File: src/rtl/target_spawner_if.sv
// Signal bundle between the target spawner and its neighbours (game control, random generator,
// renderer, score display). The spawner uses the slave modport.
interface target_spawner_if;
    logic       start;
    logic       stop;
    logic       hit;
    logic [7:0] random_in;
    logic       trigger;
    logic [6:0] target_x;
    logic [5:0] target_y;
    logic       target_valid;
    logic [7:0] score;
    logic [7:0] miss_count;
    logic       busy;

    modport master (
        output start, stop, hit, random_in,
        input  trigger, target_x, target_y, target_valid, score, miss_count, busy
    );

    modport slave (
        input  start, stop, hit, random_in,
        output trigger, target_x, target_y, target_valid, score, miss_count, busy
    );
endinterface

File: src/rtl/target_spawner.sv
// Requests random values, maps them to a target position, times the target's life and scores it.
// Optional macro SPAWN_AVOID_REPEAT_EN: re-roll spawns that land on top of the previous target.
module target_spawner #(
    parameter int unsigned SCREEN_W = 96,
    parameter int unsigned SCREEN_H = 64,
    parameter int unsigned TGT_SIZE = 8,
    parameter int unsigned SETTLE   = 2,
    parameter int unsigned LIFETIME = 6250000,
    parameter int unsigned GAP      = 625000
) (
    input logic              CLOCK,
    input logic              reset,
    target_spawner_if.slave  bus
);
    localparam int unsigned ModX = SCREEN_W - TGT_SIZE + 1;
    localparam int unsigned ModY = SCREEN_H - TGT_SIZE + 1;

    typedef enum logic [3:0] {
        StIdle, StReqX, StWaitX, StCapX, StReqY, StWaitY, StCapY, StActive, StGap
    } state_e;

    state_e      state_q, state_d;
    logic [31:0] cnt_q, cnt_d;
    logic        trig_q, trig_d;
    logic [6:0]  x_cap_q, x_cap_d;
    logic [6:0]  tx_q, tx_d;
    logic [5:0]  ty_q, ty_d;
    logic [7:0]  score_q, score_d;
    logic [7:0]  miss_q, miss_d;
    logic [5:0]  y_new;
    logic        accept;

    assign y_new = 6'(bus.random_in % ModY);

`ifdef SPAWN_AVOID_REPEAT_EN
    logic [1:0] retry_q, retry_d;
    logic [6:0] dx;
    logic [5:0] dy;

    always_comb begin
        dx     = (x_cap_q >= tx_q) ? x_cap_q - tx_q : tx_q - x_cap_q;
        dy     = (y_new >= ty_q) ? y_new - ty_q : ty_q - y_new;
        // The fourth candidate is taken no matter where it lands.
        accept = !((32'(dx) < TGT_SIZE) && (32'(dy) < TGT_SIZE)) || (retry_q == 2'd3);
    end
`else
    assign accept = 1'b1;
`endif

    always_comb begin
        state_d = state_q;
        cnt_d   = cnt_q;
        trig_d  = trig_q;
        x_cap_d = x_cap_q;
        tx_d    = tx_q;
        ty_d    = ty_q;
        score_d = score_q;
        miss_d  = miss_q;
`ifdef SPAWN_AVOID_REPEAT_EN
        retry_d = retry_q;
`endif
        if (bus.stop) begin
            state_d = StIdle;
        end else begin
            case (state_q)
                StIdle: begin
`ifdef SPAWN_AVOID_REPEAT_EN
                    retry_d = 2'd0;
`endif
                    if (bus.start) state_d = StReqX;
                end
                StReqX, StReqY: begin
                    trig_d  = ~trig_q;
                    cnt_d   = SETTLE - 1;
                    state_d = (state_q == StReqX) ? StWaitX : StWaitY;
                end
                StWaitX, StWaitY: begin
                    if (cnt_q == 32'd0) state_d = (state_q == StWaitX) ? StCapX : StCapY;
                    else cnt_d = cnt_q - 32'd1;
                end
                StCapX: begin
                    x_cap_d = 7'(bus.random_in % ModX);
                    state_d = StReqY;
                end
                StCapY: begin
                    if (accept) begin
                        tx_d    = x_cap_q;
                        ty_d    = y_new;
                        cnt_d   = LIFETIME - 1;
                        state_d = StActive;
`ifdef SPAWN_AVOID_REPEAT_EN
                        retry_d = 2'd0;
                    end else begin
                        retry_d = retry_q + 2'd1;
                        state_d = StReqX;
`endif
                    end
                end
                StActive: begin
                    if (bus.hit) begin
                        if (score_q != 8'hFF) score_d = score_q + 8'd1;
                        cnt_d   = GAP - 1;
                        state_d = StGap;
                    end else if (cnt_q == 32'd0) begin
                        if (miss_q != 8'hFF) miss_d = miss_q + 8'd1;
                        cnt_d   = GAP - 1;
                        state_d = StGap;
                    end else begin
                        cnt_d = cnt_q - 32'd1;
                    end
                end
                StGap: begin
                    if (cnt_q == 32'd0) state_d = StReqX;
                    else cnt_d = cnt_q - 32'd1;
                end
                default: state_d = StIdle;
            endcase
        end
    end

    always_ff @(posedge CLOCK) begin
        if (reset) begin
            state_q <= StIdle;
            cnt_q   <= 32'd0;
            trig_q  <= 1'b0;
            x_cap_q <= 7'd0;
            tx_q    <= 7'd0;
            ty_q    <= 6'd0;
            score_q <= 8'd0;
            miss_q  <= 8'd0;
`ifdef SPAWN_AVOID_REPEAT_EN
            retry_q <= 2'd0;
`endif
        end else begin
            state_q <= state_d;
            cnt_q   <= cnt_d;
            trig_q  <= trig_d;
            x_cap_q <= x_cap_d;
            tx_q    <= tx_d;
            ty_q    <= ty_d;
            score_q <= score_d;
            miss_q  <= miss_d;
`ifdef SPAWN_AVOID_REPEAT_EN
            retry_q <= retry_d;
`endif
        end
    end

    assign bus.trigger      = trig_q;
    assign bus.target_x     = tx_q;
    assign bus.target_y     = ty_q;
    assign bus.target_valid = (state_q == StActive);
    assign bus.score        = score_q;
    assign bus.miss_count   = miss_q;
    assign bus.busy         = (state_q != StIdle);
endmodule

File: src/flat_wrapper.sv
// flat-port wrapper written by rule: the top's interface ports become plain ports
module target_spawner_flat 
#(
    parameter int unsigned SCREEN_W = 96,
    parameter int unsigned SCREEN_H = 64,
    parameter int unsigned TGT_SIZE = 8,
    parameter int unsigned SETTLE   = 2,
    parameter int unsigned LIFETIME = 6250000,
    parameter int unsigned GAP      = 625000
)
  (CLOCK, reset, bus_start, bus_stop, bus_hit, bus_random_in, bus_trigger, bus_target_x, bus_target_y, bus_target_valid, bus_score, bus_miss_count, bus_busy);
  target_spawner_if bus_i ();
  input logic CLOCK;
  input logic reset;
  input wire logic [$bits(bus_i.start)-1:0] bus_start;
  input wire logic [$bits(bus_i.stop)-1:0] bus_stop;
  input wire logic [$bits(bus_i.hit)-1:0] bus_hit;
  input wire logic [$bits(bus_i.random_in)-1:0] bus_random_in;
  output wire logic [$bits(bus_i.trigger)-1:0] bus_trigger;
  output wire logic [$bits(bus_i.target_x)-1:0] bus_target_x;
  output wire logic [$bits(bus_i.target_y)-1:0] bus_target_y;
  output wire logic [$bits(bus_i.target_valid)-1:0] bus_target_valid;
  output wire logic [$bits(bus_i.score)-1:0] bus_score;
  output wire logic [$bits(bus_i.miss_count)-1:0] bus_miss_count;
  output wire logic [$bits(bus_i.busy)-1:0] bus_busy;
  assign bus_i.start = bus_start;
  assign bus_i.stop = bus_stop;
  assign bus_i.hit = bus_hit;
  assign bus_i.random_in = bus_random_in;
  assign bus_trigger = bus_i.trigger;
  assign bus_target_x = bus_i.target_x;
  assign bus_target_y = bus_i.target_y;
  assign bus_target_valid = bus_i.target_valid;
  assign bus_score = bus_i.score;
  assign bus_miss_count = bus_i.miss_count;
  assign bus_busy = bus_i.busy;
  target_spawner #(.SCREEN_W(SCREEN_W), .SCREEN_H(SCREEN_H), .TGT_SIZE(TGT_SIZE), .SETTLE(SETTLE), .LIFETIME(LIFETIME), .GAP(GAP)) u_core (.CLOCK(CLOCK), .reset(reset), .bus(bus_i));
endmodule
File: config.mk
export PLATFORM = ihp-sg13g2
export DESIGN_NAME = target_spawner_flat
export DESIGN_NICKNAME = d
export VERILOG_FILES = /design/src/rtl/target_spawner_if.sv /design/src/rtl/target_spawner.sv /design/src/flat_wrapper.sv
export SDC_FILE = /design/constraint.sdc
export NUM_CORES = 1
export LEC_CHECK = 0
export BUFFER_PORTS_ARGS = -buffer_cell sg13g2_buf_2
export CAP_MARGIN = 5
export CORE_AREA = 35 35 180 183
export CTS_BUF_LIST = sg13g2_buf_2 sg13g2_buf_4 sg13g2_buf_8
export CTS_CLUSTER_DIAMETER = 60
export DETAILED_ROUTE_END_ITERATION = 6
export DIE_AREA = 0 0 215 218
export GPL_TIMING_DRIVEN = 0
export PLACE_DENSITY = 0.74
export RECOVER_POWER = 25
export REMOVE_ABC_BUFFERS = 1
export SLEW_MARGIN = 30
export SYNTH_ARGS = -nofsm -noshare
export SYNTH_HDL_FRONTEND = slang
export SYNTH_SLANG_ARGS = --single-unit
File: constraint.sdc
create_clock -name CLOCK -period 1.3 [get_ports CLOCK]
set_input_delay 0.13 -clock CLOCK [delete_from_list [all_inputs] [get_ports CLOCK]]
set_output_delay 0.13 -clock CLOCK [all_outputs]
set_load 0.05 [all_outputs]
==> results.py, run 1 <==
metrics = {
    "place": {
        "post_dp_cell_area_um2": 10000,
        "pre_cts_ws_ns": -0.740,
        "port_buffers": 44,
        "place.gp.congestion": 0.513,
        "dp_hpwl_mm": 15.0,
    },
    "floorplan": {
        "initial_core_util_pct": 44.6,
        "core_area_um2": 20800,
        "die_h_um": 218,
        "dieArea_um2": 46900,
        "placementRows": 38,
        "tap_cells": 0,
        "io_pins": 45,
        "die_x_um": 215,
    },
    "power_and_ir_drop": {
        "power_mw": 6.75,
        "netSwitchingFraction_pct": 26.3,
        "power.density_nw_per_um2": 576,
        "leakage_nw": 638,
        "seq_power_share_pct": 47.9,
        "ir_drop_uv": 17600,
        "comb_power_share_pct": 28.2,
        "p_int_mw": 4.97,
        "pwr-share-clk_pct": 23.9,
        "p_switching_mw": 1.78,
    },
    "logic_synthesis": {
        "yosysTopAreaCell": "dfrbpq_1",
        "yosysTopAreaCellShare_pct": 38.5,
        "synth.avg_cell_area_um2": 13.9,
        "synth_seq_area_share_pct": 38.5,
        "syn_inst": 667,
        "synth-main-ff-cell": "dfrbpq_1",
        "yosys_warnings": 1,
        "netlist_top_cells_area": "dfrbpq_1 (39%), o21ai_1 (8.2%), a21oi_1 (6.5%)",
        "synth.distinct_cells": 35,
        "synth_area_um2": 9280,
        "synth-seq-cells": 73,
    },
    "cts": {
        "cts_tree": "built",
        "clock-root-buffer": "buf_8",
        "clock_sinks": 73,
        "clock_path_buffers": 2,
        "clock_latency_ns": 0.23,
        "clk_pin_slew_worst_paths_ns": 0.03,
        "cts_buffers": 17,
        "cts_hold_buf": 0,
        "htree_levels": 4,
    },
    "routing": {
        "dr.pass1.iters": 5,
        "drc_errors": 0,
        "routed_via_density": 6.15,
        "num_vias": 5488,
        "wirelength_mm": 21.7,
        "drt_iter0_drc": 367,
        "avgRoutedWirePerCell_um": 24.3,
        "drtAntennaViolNets": 0,
    },
    "sta": {
        "slew_headroom_pct": 89.2,
        "finalCriticalPeriod_ns": 1.54,
        "setup-tns-final_ns": -6.90,
        "finalSetupViolations": 44,
        "fin_crit_sh_pct": 119,
        "finalMaxSlewViolations": 0,
        "rsz0062_at_grt": "yes",
        "drv_fanout": 1,
        "fin_skew_ns": 0.00802,
        "fmax_ghz": 0.649,
        "worst_slack_ns": -0.242,
        "hold_viol": 0,
        "tightest_slew_ns": 0.272,
    },
    "global_routing": {
        "antenna_found_initial": 0,
        "grt_max_degree": 17,
        "overflow": 0,
        "grt_usage_pct": 5.78,
        "grt_pass1_vias": 4998,
        "grt_pass1_wl_mm": 32.1,
    },
    "run": {
        "maxCapViolations": 0,
    },
    "cells_and_area": {
        "final_nets": 901,
        "area_growth_pct": 26.2,
        "final_common_cell": "buf_1",
        "num-fill-cells": 1153,
        "design_area_um2": 11700,
        "layout_common_cells": "buf_1 (99), o21ai_1 (84), tiehi (73)",
        "drive_above_1_share_pct": 19.5,
        "num_antenna_cells": 0,
        "multiInputGateArea_um2": 5250,
        "register_area_um2": 3590,
    },
    "hold_path": {
        "holdPathStages": 3,
        "min_from": "bus_start",
        "hp-class": "in -> reg",
    },
    "setup_path": {
        "cp.depth": 11,
        "crit_chain": "nor4_2, and4_2, nand3_1, buf_4, buf_4, buf_8, nor3_2, buf_2, buf_1, xnor2_1, nor2_1",
        "crit_buf_inv": 5,
        "cp.arrival_ns": 1.65,
        "r2r_setup_slack_ns": -0.24,
        "slowest_delay_ns": 0.25,
        "cp_top_family": "simple AND/OR/NAND/NOR gates",
        "cp_max_fo": 4,
        "cp-startpoint": "u_core.cnt_q[7]",
        "crit_top_cell": "buf_4",
        "cp-start-kind": "flop",
        "crit_path_top_delay_cell": "and4_2",
        "critPathRequiredTime_ns": 1.41,
        "r2r_end": "u_core.bus.miss_count[0]",
        "r2r_start": "u_core.cnt_q[7]",
        "crit_end": "u_core.bus.miss_count[0]",
        "end_kind": "flop",
        "critPathKind": "reg -> reg",
        "worst_r2r_path_depth": 11,
    },
    "run_status": {
        "status": "finished with violations",
        "violations": "fanout limit, setup timing",
    },
}
-- per-layer routing --
metal	vias to the layer above	routed length (um)	global-route usage (%)
Metal5	-	6	0
Metal4	2	1060	0.0366
Metal3	207	9310	8.98
Metal2	2533	11300	14.6
Metal1	2746	-	-
-- how the worst min path moves through the flow --
stage / end
detailed placement: u_core.cnt_q[31]
finish: u_core.state_q[0]
global route: u_core.state_q[0]
floorplan: u_core.bus.target_x[0]
CTS: u_core.state_q[0]
global placement: u_core.cnt_q[31]
-- worst register-to-register path, stage by stage (launching register included) --
cell,delay (ns)
dfrbpq_2,0.19
nor4_2,0.19
and4_2,0.25
nand3_1,0.09
buf_4,0.10
buf_4,0.08
buf_8,0.08
nor3_2,0.13
buf_2,0.12
buf_1,0.08
xnor2_1,0.08
nor2_1,0.04
-- synth_stat cells, drive strengths merged, types with 7 or more instances --
library cell  count
a22oi             8
dfrbpq           73
or2               9
nor3             34
a21o             13
or3               7
or4               7
xor2              7
nand3            29
and2             25
buf              51
xnor2            11
inv              19
a21oi            67
nand4            13
nand2b           15
nor2             64
nor4              7
nor2b            23
nand2            73
o21ai            84
-- power by group through the flow --
stage	combinational [mW]	sequential, mW	clock, mW
floorplan	0.999	3.24	0
global placement	1.27	3.25	0
detailed placement	1.34	3.25	0
CTS	1.65	3.23	1.64
global route	2.04	3.24	1.73
finish	1.90	3.23	1.62
-- stage by stage --
stage,utilization (%),hold slack (ns),cells
6_report,56.2,0.136,893
2_1_floorplan,-,0.183,688
4_1_cts,54.0,0.126,855
3_3_place_gp,46.1,0.263,732
5_1_grt,56.2,0.112,893
3_5_place_dp,48.1,0.266,792
-- timing repair --
| action | 4_1_cts | 5_1_grt |
|---|---|---|
| setup buffers | 41 | 39 |
| pin swaps | 47 | 34 |
| endpoints found under the setup margin | 72 | 69 |
| gates resized for setup | 95 | 48 |
-- flip-flops by register name, summed over array words and instances, names as in the netlist --
register and flops:
u_core.cnt_q 32, u_core.bus.miss_count 8, u_core.bus.score 8, u_core.bus.target_x 7, u_core.x_cap_q 7, u_core.bus.target_y 6
u_core.state_q 4, u_core.bus.trigger 1
-- kinds of logic after synthesis --
group                  count (synthesis)  synth area share [%]
AO/OA/AOI/OAI                        178                  18.5
other                                  1                0.0782
buffers and inverters                 70                  7.72
AND/OR/NAND/NOR                      323                  31.6
multiplexers                           4                 0.782
flip-flops                            73                  38.5
XOR/XNOR                              18                  2.82
-- cell type report --
type	count	area share, %
inverter	19	0.899
tie	73	4.52
sequential	73	30.6
timing repair buffer	181	15.4
clock inverter	7	0.325
multi-input combinational	523	44.8
clock buffer	17	3.42
Note: power is estimated with default switching activity, not from simulation.
==> inputs of run 2 (changes only) <==
--- a/config.mk
+++ b/config.mk
@@ -7,13 +7,14 @@
 export LEC_CHECK = 0
 export BUFFER_PORTS_ARGS = -buffer_cell sg13g2_buf_2
 export CAP_MARGIN = 5
-export CORE_AREA = 35 35 180 183
+export CELL_PAD_IN_SITES_DETAIL_PLACEMENT = 2
+export CELL_PAD_IN_SITES_GLOBAL_PLACEMENT = 2
+export CORE_AREA = 35 35 197 200
 export CTS_BUF_LIST = sg13g2_buf_2 sg13g2_buf_4 sg13g2_buf_8
 export CTS_CLUSTER_DIAMETER = 60
 export DETAILED_ROUTE_END_ITERATION = 6
-export DIE_AREA = 0 0 215 218
-export GPL_TIMING_DRIVEN = 0
-export PLACE_DENSITY = 0.74
+export DIE_AREA = 0 0 232 235
+export PLACE_DENSITY = 0.88
 export RECOVER_POWER = 25
 export REMOVE_ABC_BUFFERS = 1
 export SLEW_MARGIN = 30
==> run 2 against run 1 <==
Effect of this change:
- the run still ends with fanout limit, setup timing unresolved
- count of clock-buffer cells in the layout unchanged
- critical path depth is 1 lower
- clock skew rose by 0.015 ns
- clock power up 8%
- non-clock buffer count grew 121
- wire length grew 92%
- final cell count rose by 14%
- combinational power grew 52%
- sequential power barely moved
- critical endpoint is now u_core.cnt_q[26]
- largest power group unchanged
==> results.py, run 2 (synthesis results as in run 1) <==
metrics = {
    "run_status": {
        "status": "finished with violations",
        "violations": "fanout limit, setup timing",
    },
    "setup_path": {
        "end_kind": "flop",
        "cp-start-kind": "flop",
        "critPathKind": "reg -> reg",
        "cp.arrival_ns": 1.90,
        "cp_max_fo": 8,
        "critPathRequiredTime_ns": 1.38,
    },
    "sta": {
        "slew_headroom_pct": 89.3,
        "tightest_slew_ns": 0.269,
        "fin_crit_sh_pct": 140,
        "finalMaxSlewViolations": 0,
        "finalCriticalPeriod_ns": 1.81,
        "finalSetupViolations": 55,
        "whs_ns": 0.190,
        "fin_skew_ns": 0.0234,
        "fmax_ghz": 0.551,
        "rsz0062_at_grt": "yes",
        "worst_slack_ns": -0.514,
        "drv_fanout": 1,
        "hold_viol": 0,
        "setup-tns-final_ns": -17.04,
    },
    "routing": {
        "drt_iter0_drc": 557,
        "dr.pass1.iters": 4,
        "routed_via_density": 6.93,
        "routedLengthmetal2_mm": 22.1,
        "wl_metal3_mm": 15.4,
        "wl_metal4_mm": 4.04,
        "avgRoutedWirePerCell_um": 41.1,
        "num_vias": 7024,
        "drtAntennaViolNets": 0,
        "drc_errors": 0,
        "wirelength_mm": 41.6,
    },
    "place": {
        "port_buffers": 44,
        "pre_cts_ws_ns": -0.314,
        "post_dp_cell_area_um2": 11300,
        "place.gp.congestion": 0.539,
        "dp.cells": 938,
        "dp_hpwl_mm": 24.1,
    },
    "global_routing": {
        "overflow": 0,
        "grt_max_degree": 17,
        "grt_pass1_wl_mm": 54.8,
        "grt_usage_pct": 8.87,
        "grt_pass1_vias": 6767,
        "antenna_found_initial": 0,
    },
    "floorplan": {
        "io_pins": 45,
        "initial_core_util_pct": 36.1,
        "core_area_um2": 25700,
        "placementRows": 42,
        "die_x_um": 232,
        "dieArea_um2": 54500,
        "tap_cells": 0,
        "die_h_um": 235,
    },
    "cells_and_area": {
        "final_core_util_pct": 50.1,
        "final_common_cell": "buf_1",
        "design_area_um2": 12900,
        "area_growth_pct": 38.5,
        "layout_common_cells": "buf_1 (201), o21ai_1 (84), tiehi (73)",
        "fin_cells": 1014,
        "largest_reg_flops": 32,
        "regMostFlops": "u_core.cnt_q",
        "num_antenna_cells": 0,
        "final_nets": 1022,
        "drive_above_1_share_pct": 20.5,
    },
    "power_and_ir_drop": {
        "leakage_nw": 854,
        "pwr-share-clk_pct": 22.2,
        "power_mw": 7.86,
        "comb_power_share_pct": 36.8,
        "p_switching_mw": 2.51,
        "seq_power_share_pct": 40.9,
        "power.density_nw_per_um2": 611,
        "p_int_mw": 5.35,
        "netSwitchingFraction_pct": 32.0,
        "ir_drop_uv": 16600,
    },
    "cts": {
        "cts_tree": "built",
        "clock-root-buffer": "buf_8",
        "clock_path_buffers": 2,
        "cts_buffers": 17,
        "clk_pin_slew_worst_paths_ns": 0.04,
        "clock_latency_ns": 0.25,
        "htree_levels": 4,
        "cts_hold_buf": 0,
        "clock_sinks": 73,
    },
    "run": {
        "maxCapViolations": 0,
    },
    "hold_path": {
        "hp-class": "in -> reg",
    },
}
run 2: repair_timing:
item	in CTS	in global routing
gates resized for setup	54	75
setup endpoints to repair	67	71
hold endpoints to repair	0	0
setup buffers	24	32
pin swaps	37	43
cloned	0	0
run 2: final cells by class:
type	count	area, um^2
Clock buffer	17	401
Clock inverter	7	38.1
Fill cell	1736	12800
Inverter	19	103
Multi-Input combinational cell	523	5330
Sequential cell	73	3590
Tie cell	73	530
Timing Repair Buffer	302	2860
run 2: per-layer routing:
layer	part of all wire (%)	global-route usage [%]	up-vias
Metal1	-	-	2990
Metal2	53	24.6	3624
Metal3	37	11.4	407
Metal4	9.7	0.993	3
Metal5	0.058	0	-
run 2: power groups by stage:
stage | clock (mW) | combinational (mW) | sequential [mW]
after floorplan | 0 | 0.999 | 3.24
after CTS | 1.68 | 2.29 | 3.21
after global placement | 0 | 1.78 | 3.23
after global routing | 1.87 | 3.07 | 3.22
after detailed placement | 0 | 1.98 | 3.23
final | 1.75 | 2.89 | 3.22
run 2: worst max-delay path, cell delays in order (launching register included):
cell and delay (ns):
dfrbpq_1 0.21, nor3_2 0.20, and4_2 0.28, buf_8 0.09
buf_8 0.06, and3_2 0.17, a21o_2 0.19, buf_8 0.12
a21oi_2 0.04, o21ai_1 0.14, o21ai_1 0.14
run 2: final timing paths:
check | from | endpoint | slack [ns] | cells after the start
worst max-delay path | u_core.cnt_q[1] | u_core.cnt_q[26] | -0.51 | 10
worst min-delay path | bus_start | u_core.state_q[0] | 0.19 | 3
worst max register to register | u_core.cnt_q[1] | u_core.cnt_q[26] | -0.51 | 10
worst min register to register | u_core.x_cap_q[3] | u_core.bus.target_x[3] | 0.31 | 2
